**src/rtl/tlv5618_pkg.sv**
```systemverilog
// tlv5618_pkg
// Shared definitions for the TLV5618 update controller:
//   - R1R0 register-select codes for the four word types
//   - FSM state and job-kind enums
//   - mk_word(): packs {R1, SPD, PWR, R0, D[11:0]} into a 16-bit DAC command
package tlv5618_pkg;

   localparam logic [1:0] R1R0_CTRL = 2'b11;
   localparam logic [1:0] R1R0_B    = 2'b00;
   localparam logic [1:0] R1R0_BUF  = 2'b01;
   localparam logic [1:0] R1R0_A    = 2'b10;

   typedef enum logic [1:0] {
      ST_IDLE,
      ST_GO,
      ST_WAIT,
      ST_GAP
   } state_t;

   // Which pending flag a running job retires when it leaves GAP
   typedef enum logic [1:0] {
      JOB_CTRL,
      JOB_BINIT,
      JOB_USER
   } job_t;

   // The two register-select bits straddle SPD/PWR in the command word
   function automatic logic [15:0] mk_word(input logic [1:0]  r1r0,
                                           input logic        spd,
                                           input logic        pwr,
                                           input logic [11:0] d12);
      return {r1r0[1], spd, pwr, r1r0[0], d12};
   endfunction

endpackage

```
**src/rtl/tlv5618_ctrl.sv**
```systemverilog
// tlv5618_ctrl
// Update controller for the dual-channel TLV5618 DAC. Arbitrates channel A,
// channel B and control-register rewrites onto one serial driver, builds
// each 16-bit command word and orders buffer/latch writes so B never picks
// up stale data and paired A+B updates land together.
// Ports:
//   clk, rst_n              clock, asynchronous active-low reset
//   a_valid/a_data/a_ready  channel A request handshake (12-bit code)
//   b_valid/b_data/b_ready  channel B request handshake (12-bit code)
//   cfg_speed, cfg_pwrdn    SPD / PWR bits placed in every word
//   cfg_ref                 REF1:REF0 for the control-register write
//   cfg_update              pulse: schedule a control-register rewrite
//   upd_done                pulse when a user update is fully committed
//   busy                    high whenever the FSM is not IDLE
//   drv_set_go/data/done    start pulse, word and completion to the driver
module tlv5618_ctrl
   import tlv5618_pkg::*;
#(
   parameter int          GAP_CYC = 4,
   parameter logic [11:0] INIT_B  = 12'h000
) (
   input  logic        clk,
   input  logic        rst_n,
   input  logic        a_valid,
   input  logic [11:0] a_data,
   output logic        a_ready,
   input  logic        b_valid,
   input  logic [11:0] b_data,
   output logic        b_ready,
   input  logic        cfg_speed,
   input  logic        cfg_pwrdn,
   input  logic [1:0]  cfg_ref,
   input  logic        cfg_update,
   output logic        upd_done,
   output logic        busy,
   output logic        drv_set_go,
   output logic [15:0] drv_set_data,
   input  logic        drv_set_done
);

   localparam logic [7:0] GAP_LAST = 8'(GAP_CYC - 1);

   state_t      state_q, state_d;
   job_t        job_q, job_d;
   logic        cfg_pend_q, cfg_pend_d;
   logic        binit_pend_q, binit_pend_d;
   logic [7:0]  gap_cnt_q, gap_cnt_d;
   logic        second_q, second_d;
   logic [15:0] second_word_q, second_word_d;
   logic [15:0] data_q, data_d;
   logic        go_q, go_d;
   logic        done_q, done_d;
   logic        user_free, a_hs, b_hs;

   // Users are only offered the bus once both init/config jobs are retired
   assign user_free = (state_q == ST_IDLE) && !cfg_pend_q && !binit_pend_q;
   assign a_ready   = user_free;
   assign b_ready   = user_free;
   assign a_hs      = a_valid & a_ready;
   assign b_hs      = b_valid & b_ready;

   assign busy         = (state_q != ST_IDLE);
   assign drv_set_go   = go_q;
   assign drv_set_data = data_q;
   assign upd_done     = done_q;

   // Next-state logic. The word is loaded on every entry to GO and then held;
   // a paired A+B request sends BUF(b) first and queues A(a) so both DAC
   // outputs move on the A word. cfg_update is merged last so a rewrite
   // requested on the very cycle a CTRL job retires is never lost.
   always_comb begin
      state_d       = state_q;
      job_d         = job_q;
      cfg_pend_d    = cfg_pend_q;
      binit_pend_d  = binit_pend_q;
      gap_cnt_d     = gap_cnt_q;
      second_d      = second_q;
      second_word_d = second_word_q;
      data_d        = data_q;
      go_d          = 1'b0;
      done_d        = 1'b0;

      case (state_q)
         ST_IDLE: begin
            if (cfg_pend_q) begin
               state_d = ST_GO;
               job_d   = JOB_CTRL;
               data_d  = mk_word(R1R0_CTRL, cfg_speed, cfg_pwrdn, {10'b0, cfg_ref});
               go_d    = 1'b1;
            end else if (binit_pend_q) begin
               state_d = ST_GO;
               job_d   = JOB_BINIT;
               data_d  = mk_word(R1R0_B, cfg_speed, cfg_pwrdn, INIT_B);
               go_d    = 1'b1;
            end else if (a_hs && b_hs) begin
               state_d       = ST_GO;
               job_d         = JOB_USER;
               data_d        = mk_word(R1R0_BUF, cfg_speed, cfg_pwrdn, b_data);
               second_d      = 1'b1;
               second_word_d = mk_word(R1R0_A, cfg_speed, cfg_pwrdn, a_data);
               go_d          = 1'b1;
            end else if (a_hs) begin
               state_d = ST_GO;
               job_d   = JOB_USER;
               data_d  = mk_word(R1R0_A, cfg_speed, cfg_pwrdn, a_data);
               go_d    = 1'b1;
            end else if (b_hs) begin
               state_d = ST_GO;
               job_d   = JOB_USER;
               data_d  = mk_word(R1R0_B, cfg_speed, cfg_pwrdn, b_data);
               go_d    = 1'b1;
            end
         end
         ST_GO: begin
            state_d = ST_WAIT;
         end
         ST_WAIT: begin
            if (drv_set_done) begin
               state_d = ST_GAP;
            end
         end
         ST_GAP: begin
            if (gap_cnt_q == GAP_LAST) begin
               gap_cnt_d = 8'd0;
               if (second_q) begin
                  state_d  = ST_GO;
                  data_d   = second_word_q;
                  second_d = 1'b0;
                  go_d     = 1'b1;
               end else begin
                  state_d = ST_IDLE;
                  case (job_q)
                     JOB_CTRL:  cfg_pend_d   = 1'b0;
                     JOB_BINIT: binit_pend_d = 1'b0;
                     JOB_USER:  done_d       = 1'b1;
                     default:   ;
                  endcase
               end
            end else begin
               gap_cnt_d = gap_cnt_q + 8'd1;
            end
         end
         default: begin
            state_d = ST_IDLE;
         end
      endcase

      if (cfg_update) begin
         cfg_pend_d = 1'b1;
      end
   end

   // State register. Reset re-arms both init jobs and drops any job in flight.
   always_ff @(posedge clk or negedge rst_n) begin
      if (!rst_n) begin
         state_q       <= ST_IDLE;
         job_q         <= JOB_CTRL;
         cfg_pend_q    <= 1'b1;
         binit_pend_q  <= 1'b1;
         gap_cnt_q     <= 8'd0;
         second_q      <= 1'b0;
         second_word_q <= 16'h0000;
         data_q        <= 16'h0000;
         go_q          <= 1'b0;
         done_q        <= 1'b0;
      end else begin
         state_q       <= state_d;
         job_q         <= job_d;
         cfg_pend_q    <= cfg_pend_d;
         binit_pend_q  <= binit_pend_d;
         gap_cnt_q     <= gap_cnt_d;
         second_q      <= second_d;
         second_word_q <= second_word_d;
         data_q        <= data_d;
         go_q          <= go_d;
         done_q        <= done_d;
      end
   end

endmodule

```
**config.mk**
```make
export PLATFORM = ihp-sg13g2
export DESIGN_NAME = tlv5618_ctrl
export DESIGN_NICKNAME = d
export VERILOG_FILES = /design/src/rtl/tlv5618_pkg.sv /design/src/rtl/tlv5618_ctrl.sv
export SDC_FILE = /design/constraint.sdc
export NUM_CORES = 1
export LEC_CHECK = 0
export BUFFER_PORTS_ARGS = -buffer_cell sg13g2_buf_4
export CORE_MARGIN = 20
export CORE_UTILIZATION = 45
export DETAILED_ROUTE_END_ITERATION = 8
export GPL_ROUTABILITY_DRIVEN = 0
export GPL_TIMING_DRIVEN = 0
export PLACE_DENSITY = 0.72
export SYNTH_ARGS = -nofsm -noshare
export SYNTH_HDL_FRONTEND = slang
export SYNTH_SLANG_ARGS = --single-unit
```
**constraint.sdc**
```tcl
create_clock -name clk -period 1 [get_ports clk]
set_input_delay 0.2 -clock clk [delete_from_list [all_inputs] [get_ports clk]]
set_output_delay 0.2 -clock clk [all_outputs]
set_load 0.005 [all_outputs]
```
==> results.json, run 1 <==
{
  "syn_area_um2": 4102,
  "syn_to_final_growth_pct": 41.66,
  "grt_overflow": 0,
  "holdCritStartpoint": "cfg_update",
  "rrSetupSlack_ns": -0.19,
  "port_buffers": 54,
  "io_pins": 55,
  "startpoint": "gap_cnt_q[6]$_DFFE_PN0P_",
  "fin_area_um2": 5812,
  "cts-root-buf": "buf_4",
  "yosys_warnings": 1,
  "path_class": "flop to flop",
  "core_um2": 8622,
  "nFillCells": 402,
  "violations": "negative setup slack",
  "tightestPinTransition_ns": 0.2451,
  "power_frac_seq": 0.598,
  "drive_gt1_frac": 0.3535,
  "critical_path_peak_fanout": 8,
  "p_int_mw": 4.561,
  "die_y_um": 135.5,
  "clock_path_buffers": 2,
  "rsz0062_at_grt": "true",
  "hold_path_end": "cfg_pend_q$_DFFE_PN1P_",
  "die-area_um2": 18350,
  "synthCells": 201,
  "cts_inserted_buffers": 9,
  "reg2reg_to": "drv_set_data[4]$_DFFE_PN0P_",
  "finalCoreUtilization": 0.6740,
  "antenna_found_initial": 0,
  "yosysUniqueCellTypes": 29,
  "slew_headroom": 0.9022,
  "synthFlopType": "dfrbpq_1",
  "first_global_vias": 1976,
  "ant_nets": 0,
  "remaining_drc_errors": 0,
  "p_switching_mw": 1.310,
  "dp_hpwl_um": 6394,
  "antennaDiodeCount": 0,
  "fmax_mhz": 839.0,
  "ctsHtreeMaxLevel": 3,
  "p_leak_nw": 228.8,
  "finalCriticalPeriod_ns": 1.192,
  "cts_tree": "built",
  "gr-usage-all-layers": 0.06731,
  "status": "complete, but fails checks",
  "grt_max_degree": 9,
  "grt_first_pass_wirelength_um": 13370,
  "clkSinkCount": 48,
  "ys_seq_area_frac": 0.5732,
  "drt_wl_total_um": 8856,
  "pwr-share-clk": 0.143,
  "initial_utilization": 0.4758,
  "path_clk_slew_ns": 0.05,
  "synth_top_area_frac": 0.5732,
  "synth.avg_cell_area_um2": 20.41,
  "drv_fanout": 0,
  "finalClockSkew_ns": 0.005798,
  "vias": 1907,
  "finalHoldViolations": 0,
  "hold_class": "primary input to flop",
  "crit_required_ns": 1.11,
  "num_rows": 24,
  "dr.pass1.iters": 4,
  "end_kind": "flop",
  "layout.cells.non_filler": 314,
  "setup.worst_path.start_class": "flop",
  "cp.arrival_ns": 1.30,
  "worst-r2r-cell-count": 8,
  "cap_violations": 0,
  "drtIter0Drc": 122,
  "viasPerCell": 6.073,
  "p_comb_frac": 0.259,
  "setup_viol": 41,
  "clock_latency_ns": 0.23,
  "drt-wirelength-per-cell_um": 28.20,
  "dp.cells": 271,
  "synth.net_count": 235,
  "ys_top_cells_by_area": "dfrbpq_1 (57%), mux2_1 (11%), a221oi_1 (4.6%)",
  "dpl_cell_area_um2": 5028,
  "fin_ws_ns": -0.1919,
  "cts_hold_buf": 0,
  "p_per_area_nw_per_um2": 1010,
  "timing.final.crit_share": 1.192,
  "fin_hold_ws_ns": 0.09220,
  "ys_ff_latch": 48,
  "worstReg2RegStart": "gap_cnt_q[6]$_DFFE_PN0P_",
  "switching_share": 0.2231,
  "hold_depth": 2,
  "yosys.area.top_type": "dfrbpq_1",
  "n_tap_cell": 0,
  "die_w_um": 135.5,
  "ir_worst_vdd_mv": 8.038,
  "drv_slew": 0,
  "fin_nets": 343
}
## Yosys cell counts, drive strengths merged, types with 2 or more instances
cell / instances
dfrbpq: 48
mux2: 26
inv: 19
a21oi: 15
a221oi: 13
buf: 13
nand2: 11
nor2: 10
o21ai: 10
nand2b: 7
and2: 5
xnor2: 5
a22oi: 3
nand3: 3
xor2: 3
a21o: 2
## cells in the final DEF, fill, tap and decap left out, types with 2 or more instances in the layout
master    synthesis  routed
a21o_1            2       2
a21oi_1          15      13
a21oi_2           0       2
a221oi_1         13      13
a22oi_1           3       3
and2_1            5       3
and2_2            0       2
buf_1             4      33
buf_16            0       6
buf_2             2       8
buf_4             3      66
buf_8             4      13
dfrbpq_1         48      43
dfrbpq_2          0       5
inv_1            18      18
mux2_1           26      26
nand2_1          11      10
nand2b_1          7       6
nand3_1           3       3
nor2_1            8       7
nor2_2            2       3
o21ai_1          10      10
xnor2_1           5       5
xor2_1            3       3
## critical path, cell delays in order, from the launching register on
cell and delay [ns]:
dfrbpq_2 0.20, nor4_2 0.16, and4_2 0.21, a22oi_1 0.08, buf_4 0.11, buf_8 0.08
buf_16 0.07, a221oi_1 0.11, a21oi_1 0.06
## stage by stage
step	TNS [ns]	power, mW	setup slack, ns
after floorplan	-0.3299	4.104	-0.03548
after global placement	-4.022	4.764	-0.1754
after detailed placement	-8.992	4.848	-0.4419
after CTS	-3.058	5.782	-0.1657
after global routing	-7.469	6.154	-0.2621
final	-4.924	5.871	-0.1919
## cells by family (layout without fill, tap and decap cells)
group / Yosys count / in the layout / share of synthesized area
AO/OA/AOI/OAI: 43 / 43 / 0.1154
flip-flops: 48 / 48 / 0.5732
XOR/XNOR: 8 / 8 / 0.02831
buffers and inverters: 32 / 145 / 0.07077
multiplexers: 26 / 26 / 0.1150
AND/OR/NAND/NOR: 44 / 44 / 0.09730
## flip-flops by register name (all words and copies together), names as in the netlist
| name | count |
|---|---|
| drv_set_data | 16 |
| second_word_q | 15 |
| gap_cnt_q | 8 |
| job_q | 2 |
| state_q | 2 |
| binit_pend_q | 1 |
| cfg_pend_q | 1 |
| drv_set_go | 1 |
| second_q | 1 |
| upd_done | 1 |
## metal layers
metal | wire length (um) | vias up | share of wire | global-route usage
Metal5 | 0 | - | 0 | 0
Metal3 | 3641 | 45 | 0.41 | 0.1013
Metal1 | - | 959 | - | -
Metal2 | 4985 | 903 | 0.56 | 0.1773
Metal4 | 228 | 0 | 0.026 | 0
## timing repair
item	4_1_cts	5_1_grt
gates cloned	0	0
gates resized for setup	37	20
endpoints found under the setup margin	40	44
pin swaps	12	13
setup buffers	25	9
## worst max-delay path by stage
stage,endpoint,slack (ns),cells after the start
5_1_grt,drv_set_data[4]$_DFFE_PN0P_,-0.26,8
4_1_cts,drv_set_data[4]$_DFFE_PN0P_,-0.17,8
6_report,drv_set_data[4]$_DFFE_PN0P_,-0.19,8
3_3_place_gp,drv_set_data[7]$_DFFE_PN0P_,-0.18,8
3_5_place_dp,second_word_q[10]$_DFFE_PN0P_,-0.44,8
2_1_floorplan,drv_set_data[10]$_DFFE_PN0P_,-0.04,8
## final cells by class
class	count	area, um2	area share
plain buffers	12	230.4	0.03965
clock buffers	16	181.4	0.03122
inverters	19	105.2	0.01811
multi-input cells	121	1497	0.2576
flip-flops and latches	48	2361	0.4062
repair buffers	98	1437	0.2473
## power by group through the flow
stage | Clock [mW] | Sequential (mW) | Combinational [mW]
after floorplan | 0 | 3.51 | 0.591
after global placement | 0 | 3.54 | 1.23
after detailed placement | 0 | 3.55 | 1.29
after CTS | 0.852 | 3.51 | 1.41
after global routing | 0.923 | 3.55 | 1.68
final | 0.838 | 3.51 | 1.52
(Power assumes the default switching activity.)
==> run 2: changes to the inputs <==
--- a/config.mk
+++ b/config.mk
@@ -5,13 +5,15 @@
 export SDC_FILE = /design/constraint.sdc
 export NUM_CORES = 1
 export LEC_CHECK = 0
-export BUFFER_PORTS_ARGS = -buffer_cell sg13g2_buf_4
+export CELL_PAD_IN_SITES_DETAIL_PLACEMENT = 1
+export CELL_PAD_IN_SITES_GLOBAL_PLACEMENT = 1
 export CORE_MARGIN = 20
 export CORE_UTILIZATION = 45
 export DETAILED_ROUTE_END_ITERATION = 8
+export DONT_BUFFER_PORTS = 1
 export GPL_ROUTABILITY_DRIVEN = 0
 export GPL_TIMING_DRIVEN = 0
-export PLACE_DENSITY = 0.72
+export PLACE_DENSITY_LB_ADDON = 0.1
 export SYNTH_ARGS = -nofsm -noshare
 export SYNTH_HDL_FRONTEND = slang
 export SYNTH_SLANG_ARGS = --single-unit
==> run 2 against run 1 <==
The run still ends with negative setup slack unresolved; largest power group unchanged; sequential share of layout area rose by 6.2 points; clock power fell by 2%; setup slack got worse by 0.043 ns; sequential power rose by 2%; largest cell class unchanged.
==> results.json, run 2 (same netlist as run 1, synthesis figures left out) <==
{
  "dr.pass1.iters": 4,
  "critPathBufInv": 6,
  "clock_path_buffers": 2,
  "violations": "negative setup slack",
  "p_per_area_nw_per_um2": 1108,
  "viasPerCell": 6.633,
  "p_comb_frac": 0.213,
  "drt-wirelength-per-cell_um": 35.83,
  "cp.arrival_ns": 1.35,
  "largest_reg_flops": 16,
  "grt_first_pass_wirelength_um": 13520,
  "worstReg2RegStart": "state_q[0]$_DFFE_PN0P_",
  "fin_nets": 289,
  "layout_commonest_cell": "dfrbpq_1",
  "status": "complete, but fails checks",
  "power_mw": 5.596,
  "io_pins": 55,
  "ctsHtreeMaxLevel": 3,
  "die_w_um": 135.5,
  "crit_required_ns": 1.12,
  "core_um2": 8622,
  "port_buffers": 0,
  "dp.cells": 209,
  "first_global_vias": 1830,
  "n_tap_cell": 0,
  "grt_max_degree": 49,
  "remaining_drc_errors": 0,
  "dp_hpwl_um": 6341,
  "drive_gt1_frac": 0.2394,
  "timing.final.crit_share": 1.235,
  "ir_worst_vdd_mv": 5.620,
  "drt_wl_total_um": 9280,
  "path_cells": "nor2_2, buf_1, buf_1, buf_1, a22oi_1, buf_4, buf_8, buf_16, a221oi_1, a21oi_1",
  "crit_path_max_incr_delay_ns": 0.21,
  "cts-root-buf": "buf_4",
  "finalCoreUtilization": 0.5856,
  "gr-usage-all-layers": 0.07029,
  "cap_violations": 0,
  "clkSinkCount": 48,
  "finalHoldViolations": 0,
  "antennaDiodeCount": 0,
  "initial_utilization": 0.4758,
  "layout_common_cells": "dfrbpq_1 (42), buf_1 (33), mux2_1 (26)",
  "setup.worst_path.start_class": "flop",
  "p_leak_nw": 237.8,
  "tightestPinTransition_ns": 0.1671,
  "vias": 1718,
  "hold_class": "primary input to async pin",
  "reg2reg_to": "drv_set_data[6]$_DFFE_PN0P_",
  "critical_path_peak_fanout": 8,
  "p_switching_mw": 1.285,
  "pwr-share-clk": 0.147,
  "fmax_mhz": 809.5,
  "crit_top_cell": "buf_1",
  "grt_overflow": 0,
  "rrSetupSlack_ns": -0.24,
  "cts_inserted_buffers": 9,
  "fin_ws_ns": -0.2354,
  "antenna_found_initial": 0,
  "worst-r2r-cell-count": 10,
  "finalClockSkew_ns": 0.002461,
  "drv_slew": 0,
  "slew_headroom": 0.9333,
  "drtIter0Drc": 146,
  "die_y_um": 135.5,
  "drv_fanout": 0,
  "rsz0062_at_grt": "true",
  "syn_to_final_growth_pct": 23.09,
  "layout.cells.non_filler": 259,
  "ant_nets": 0,
  "power_frac_seq": 0.640,
  "die-area_um2": 18350,
  "setup_viol": 40,
  "clock_latency_ns": 0.23,
  "crit_family": "buffers and inverters",
  "crit_slowest_cell": "dfrbpq_2",
  "finalCriticalPeriod_ns": 1.235,
  "switching_share": 0.2297,
  "path_class": "flop to flop",
  "end_kind": "flop",
  "path_clk_slew_ns": 0.05,
  "num_rows": 24,
  "cts_tree": "built",
  "p_int_mw": 4.310
}
## run 2: cell count changes in the layout (fill, tap and decap cells not counted), sizes merged
| cell | before | now |
|---|---|---|
| buf | 126 | 70 |
| dlygate4sd3 | 0 | 1 |
## run 2: layer usage
metal / track usage / routed length, um / up-vias
Metal1: - / - / 845
Metal2: 0.1835 / 5125 / 846
Metal3: 0.1070 / 4006 / 27
Metal4: 0 / 148 / 0
Metal5: 0 / 0 / -
## run 2: cell type report
class / count / area, um2
sequential: 48 / 2362
buffer: 12 / 239.5
fill: 504 / 3573
timing repair buffer: 44 / 642.3
multi-input combinational: 121 / 1520
inverter: 19 / 110.7
clock buffer: 15 / 174.2
## run 2: power groups by stage
| stage | combinational, mW | clock, mW | sequential, mW |
|---|---|---|---|
| finish | 1.19 | 0.823 | 3.58 |
| global route | 1.31 | 0.911 | 3.63 |
| CTS | 1.06 | 0.843 | 3.59 |
| detailed placement | 0.808 | 0 | 3.63 |
| global placement | 0.715 | 0 | 3.62 |
| floorplan | 0.591 | 0 | 3.51 |
## run 2: what timing repair did
item | 4_1_cts | 5_1_grt
pin swaps | 12 | 18
resized for setup | 41 | 24
hold buffers | 0 | 1
setup buffers | 29 | 9
endpoints found under the setup margin | 41 | 45
hold endpoints to repair | 0 | 1
## run 2: through the flow
step | worst slack (ns) | cell area [um2] | hold WS, ns | setup TNS (ns)
after floorplan | -0.03548 | 4128 | 0.2527 | -0.3299
after global placement | -0.1922 | 4128 | 0.2546 | -4.664
after detailed placement | -0.5108 | 4186 | 0.2616 | -11.28
after CTS | -0.2045 | 4835 | 0.004443 | -5.738
after global routing | -0.3099 | 5049 | 0.04364 | -9.527
final | -0.2354 | 5049 | 0.06319 | -6.368
## run 2: how the worst max path moves through the flow
stage	start	to	slack, ns	cells after the start
after floorplan	state_q[1]$_DFFE_PN0P_	drv_set_data[10]$_DFFE_PN0P_	-0.04	8
after global placement	state_q[0]$_DFFE_PN0P_	second_word_q[7]$_DFFE_PN0P_	-0.19	7
after detailed placement	state_q[0]$_DFFE_PN0P_	second_word_q[9]$_DFFE_PN0P_	-0.51	8
after CTS	state_q[1]$_DFFE_PN0P_	second_word_q[9]$_DFFE_PN0P_	-0.20	8
after global routing	state_q[0]$_DFFE_PN0P_	drv_set_data[6]$_DFFE_PN0P_	-0.31	10
final	state_q[0]$_DFFE_PN0P_	drv_set_data[6]$_DFFE_PN0P_	-0.24	10
==> run 3: changes to the inputs <==
--- a/config.mk
+++ b/config.mk
@@ -14,6 +14,7 @@
 export GPL_ROUTABILITY_DRIVEN = 0
 export GPL_TIMING_DRIVEN = 0
 export PLACE_DENSITY_LB_ADDON = 0.1
+export SETUP_SLACK_MARGIN = 0.1
 export SYNTH_ARGS = -nofsm -noshare
 export SYNTH_HDL_FRONTEND = slang
 export SYNTH_SLANG_ARGS = --single-unit
==> run 3 against run 2 <==
The flow still finishes with violations (negative setup slack); die area unchanged; critical path type unchanged; via count increased by 1.6%; non-clock buffer count increased by 7; critical endpoint is now drv_set_data[8]$_DFFE_PN0P_; wire length increased by 5.0%; largest power group unchanged.
==> results.json, run 3 (same netlist as run 1, synthesis figures left out) <==
{
  "port_buffers": 0,
  "dp.cells": 209,
  "fmax_mhz": 786.9,
  "p_switching_mw": 1.404,
  "dp_hpwl_um": 6383,
  "end_kind": "flop",
  "grt_overflow": 0,
  "die-area_um2": 18350,
  "wl_metal2_um": 5333,
  "power_mw": 6.030,
  "cap_violations": 0,
  "use_metal4": 0,
  "rsz0062_at_grt": "true",
  "switching_share": 0.2328,
  "use_metal3": 0.1052,
  "setup_viol": 41,
  "ir_worst_vdd_mv": 7.339,
  "rrSetupSlack_ns": -0.27,
  "p_per_area_nw_per_um2": 1143,
  "drtIter0Drc": 70,
  "critPathBufInv": 3,
  "violations": "negative setup slack",
  "layout.cells.non_filler": 266,
  "layout_common_cells": "dfrbpq_1 (42), buf_1 (28), mux2_1 (26)",
  "antennaDiodeCount": 0,
  "initial_utilization": 0.4758,
  "fin_ws_ns": -0.2709,
  "first_global_vias": 1796,
  "cts-root-buf": "buf_4",
  "grt_first_pass_wirelength_um": 13820,
  "drive_gt1_frac": 0.2820,
  "path_class": "flop to flop",
  "core_um2": 8622,
  "finalCriticalPeriod_ns": 1.271,
  "clkSinkCount": 48,
  "drt-wirelength-per-cell_um": 36.64,
  "vias": 1746,
  "status": "complete, but fails checks",
  "ant_nets": 0,
  "tightestPinTransition_ns": 0.1911,
  "path_cells": "nor4_2, and4_2, a22oi_1, buf_8, buf_16, buf_16, a221oi_1, a21oi_2",
  "gr-usage-all-layers": 0.07103,
  "ctsHtreeMaxLevel": 3,
  "wl_metal4_um": 333,
  "crit_path_max_incr_delay_ns": 0.23,
  "finalClockSkew_ns": 0.006035,
  "die_w_um": 135.5,
  "clock_path_buffers": 2,
  "crit_required_ns": 1.11,
  "crit_top_cell": "buf_16",
  "post-place-ws_ns": -0.5284,
  "regArea_um2": 2362,
  "setup.worst_path.start_class": "flop",
  "syn_to_final_growth_pct": 28.66,
  "metal2_usage": 0.1893,
  "path_clk_slew_ns": 0.05,
  "finalHoldViolations": 0,
  "cts_inserted_buffers": 9,
  "p_comb_frac": 0.264,
  "p_int_mw": 4.626,
  "nFillCells": 505,
  "fin_hold_ws_ns": 0.06763,
  "clock_latency_ns": 0.23,
  "drt_wl_total_um": 9747,
  "crit_family": "simple AND/OR/NAND/NOR gates",
  "io_pins": 55,
  "hold_class": "primary input to async pin",
  "drv_slew": 0,
  "power_frac_seq": 0.596,
  "cts_tree": "built",
  "drv_fanout": 0,
  "die_y_um": 135.5,
  "viasPerCell": 6.564,
  "fin_nets": 296,
  "dr_wl_metal3_um": 4080,
  "remaining_drc_errors": 0,
  "antenna_found_initial": 0,
  "p_leak_nw": 227.2,
  "reg2reg_to": "drv_set_data[8]$_DFFE_PN0P_",
  "multi_input_area_um2": 1517,
  "timing.final.crit_share": 1.271,
  "grt_max_degree": 49,
  "crit_slowest_cell": "and4_2",
  "fin_setup_tns_ns": -7.270,
  "n_tap_cell": 0,
  "startpoint": "gap_cnt_q[4]$_DFFE_PN0P_",
  "largest_reg_flops": 16,
  "pwr-share-clk": 0.140,
  "slew_headroom": 0.9238,
  "layout_commonest_cell": "dfrbpq_1",
  "dr.pass1.iters": 4,
  "cp.arrival_ns": 1.38,
  "critical_path_peak_fanout": 8,
  "num_rows": 24,
  "top_usage_layer": "Metal2",
  "worst-r2r-cell-count": 8,
  "worstReg2RegStart": "gap_cnt_q[4]$_DFFE_PN0P_"
}
-- run 3: changes by cell type in the layout (fill, tap and decap cells not counted), sizes merged --
cell	previous run	this run
buf	70	77
-- run 3: worst max path at each step --
stage               cells after the start                             to
floorplan                               8   drv_set_data[10]$_DFFE_PN0P_
global placement                        7   second_word_q[8]$_DFFE_PN0P_
detailed placement                      8  second_word_q[10]$_DFFE_PN0P_
CTS                                     8  second_word_q[10]$_DFFE_PN0P_
global route                            8    drv_set_data[2]$_DFFE_PN0P_
finish                                  8    drv_set_data[8]$_DFFE_PN0P_
-- run 3: repair_timing --
item                                    in CTS  in global routing
setup buffers                               29                 12
hold endpoints to repair                     0                  1
endpoints found under the setup margin      44                 48
pin swaps                                   16                 12
gates cloned                                 0                  0
gates resized for setup                     60                 21
hold buffers                                 0                  1
-- run 3: metal layers --
layer / part of all wire / up-vias
Metal5: 0 / -
Metal4: 0.034 / 0
Metal3: 0.42 / 44
Metal2: 0.55 / 842
Metal1: - / 860
-- run 3: power by group through the flow --
stage / Sequential, mW / Clock, mW / Combinational, mW
global route: 3.64 / 0.925 / 1.71
CTS: 3.59 / 0.848 / 1.28
finish: 3.59 / 0.845 / 1.59
detailed placement: 3.63 / 0 / 0.800
global placement: 3.62 / 0 / 0.719
floorplan: 3.51 / 0 / 0.591
-- run 3: metrics by stage --
| step | util | cell area (um2) |
|---|---|---|
| 6_report | 0.6122 | 5278 |
| 5_1_grt | 0.6122 | 5278 |
| 4_1_cts | 0.5842 | 5037 |
| 3_5_place_dp | 0.4859 | 4189 |
| 3_3_place_gp | 0.4792 | 4131 |
| 2_1_floorplan | - | 4131 |
-- run 3: layout make-up --
cell class,instances,area share
Clock buffer,15,0.03300
Buffer,13,0.05878
Multi-Input combinational cell,121,0.2874
Timing Repair Buffer,50,0.1523
Sequential cell,48,0.4476
Inverter,19,0.02097
-- run 3: worst register-to-register path: stages, from the launching register on --
cell and delay [ns]:
dfrbpq_2 0.20, nor4_2 0.18, and4_2 0.23, a22oi_1 0.09
buf_8 0.11, buf_16 0.08, buf_16 0.07, a221oi_1 0.12
a21oi_2 0.06
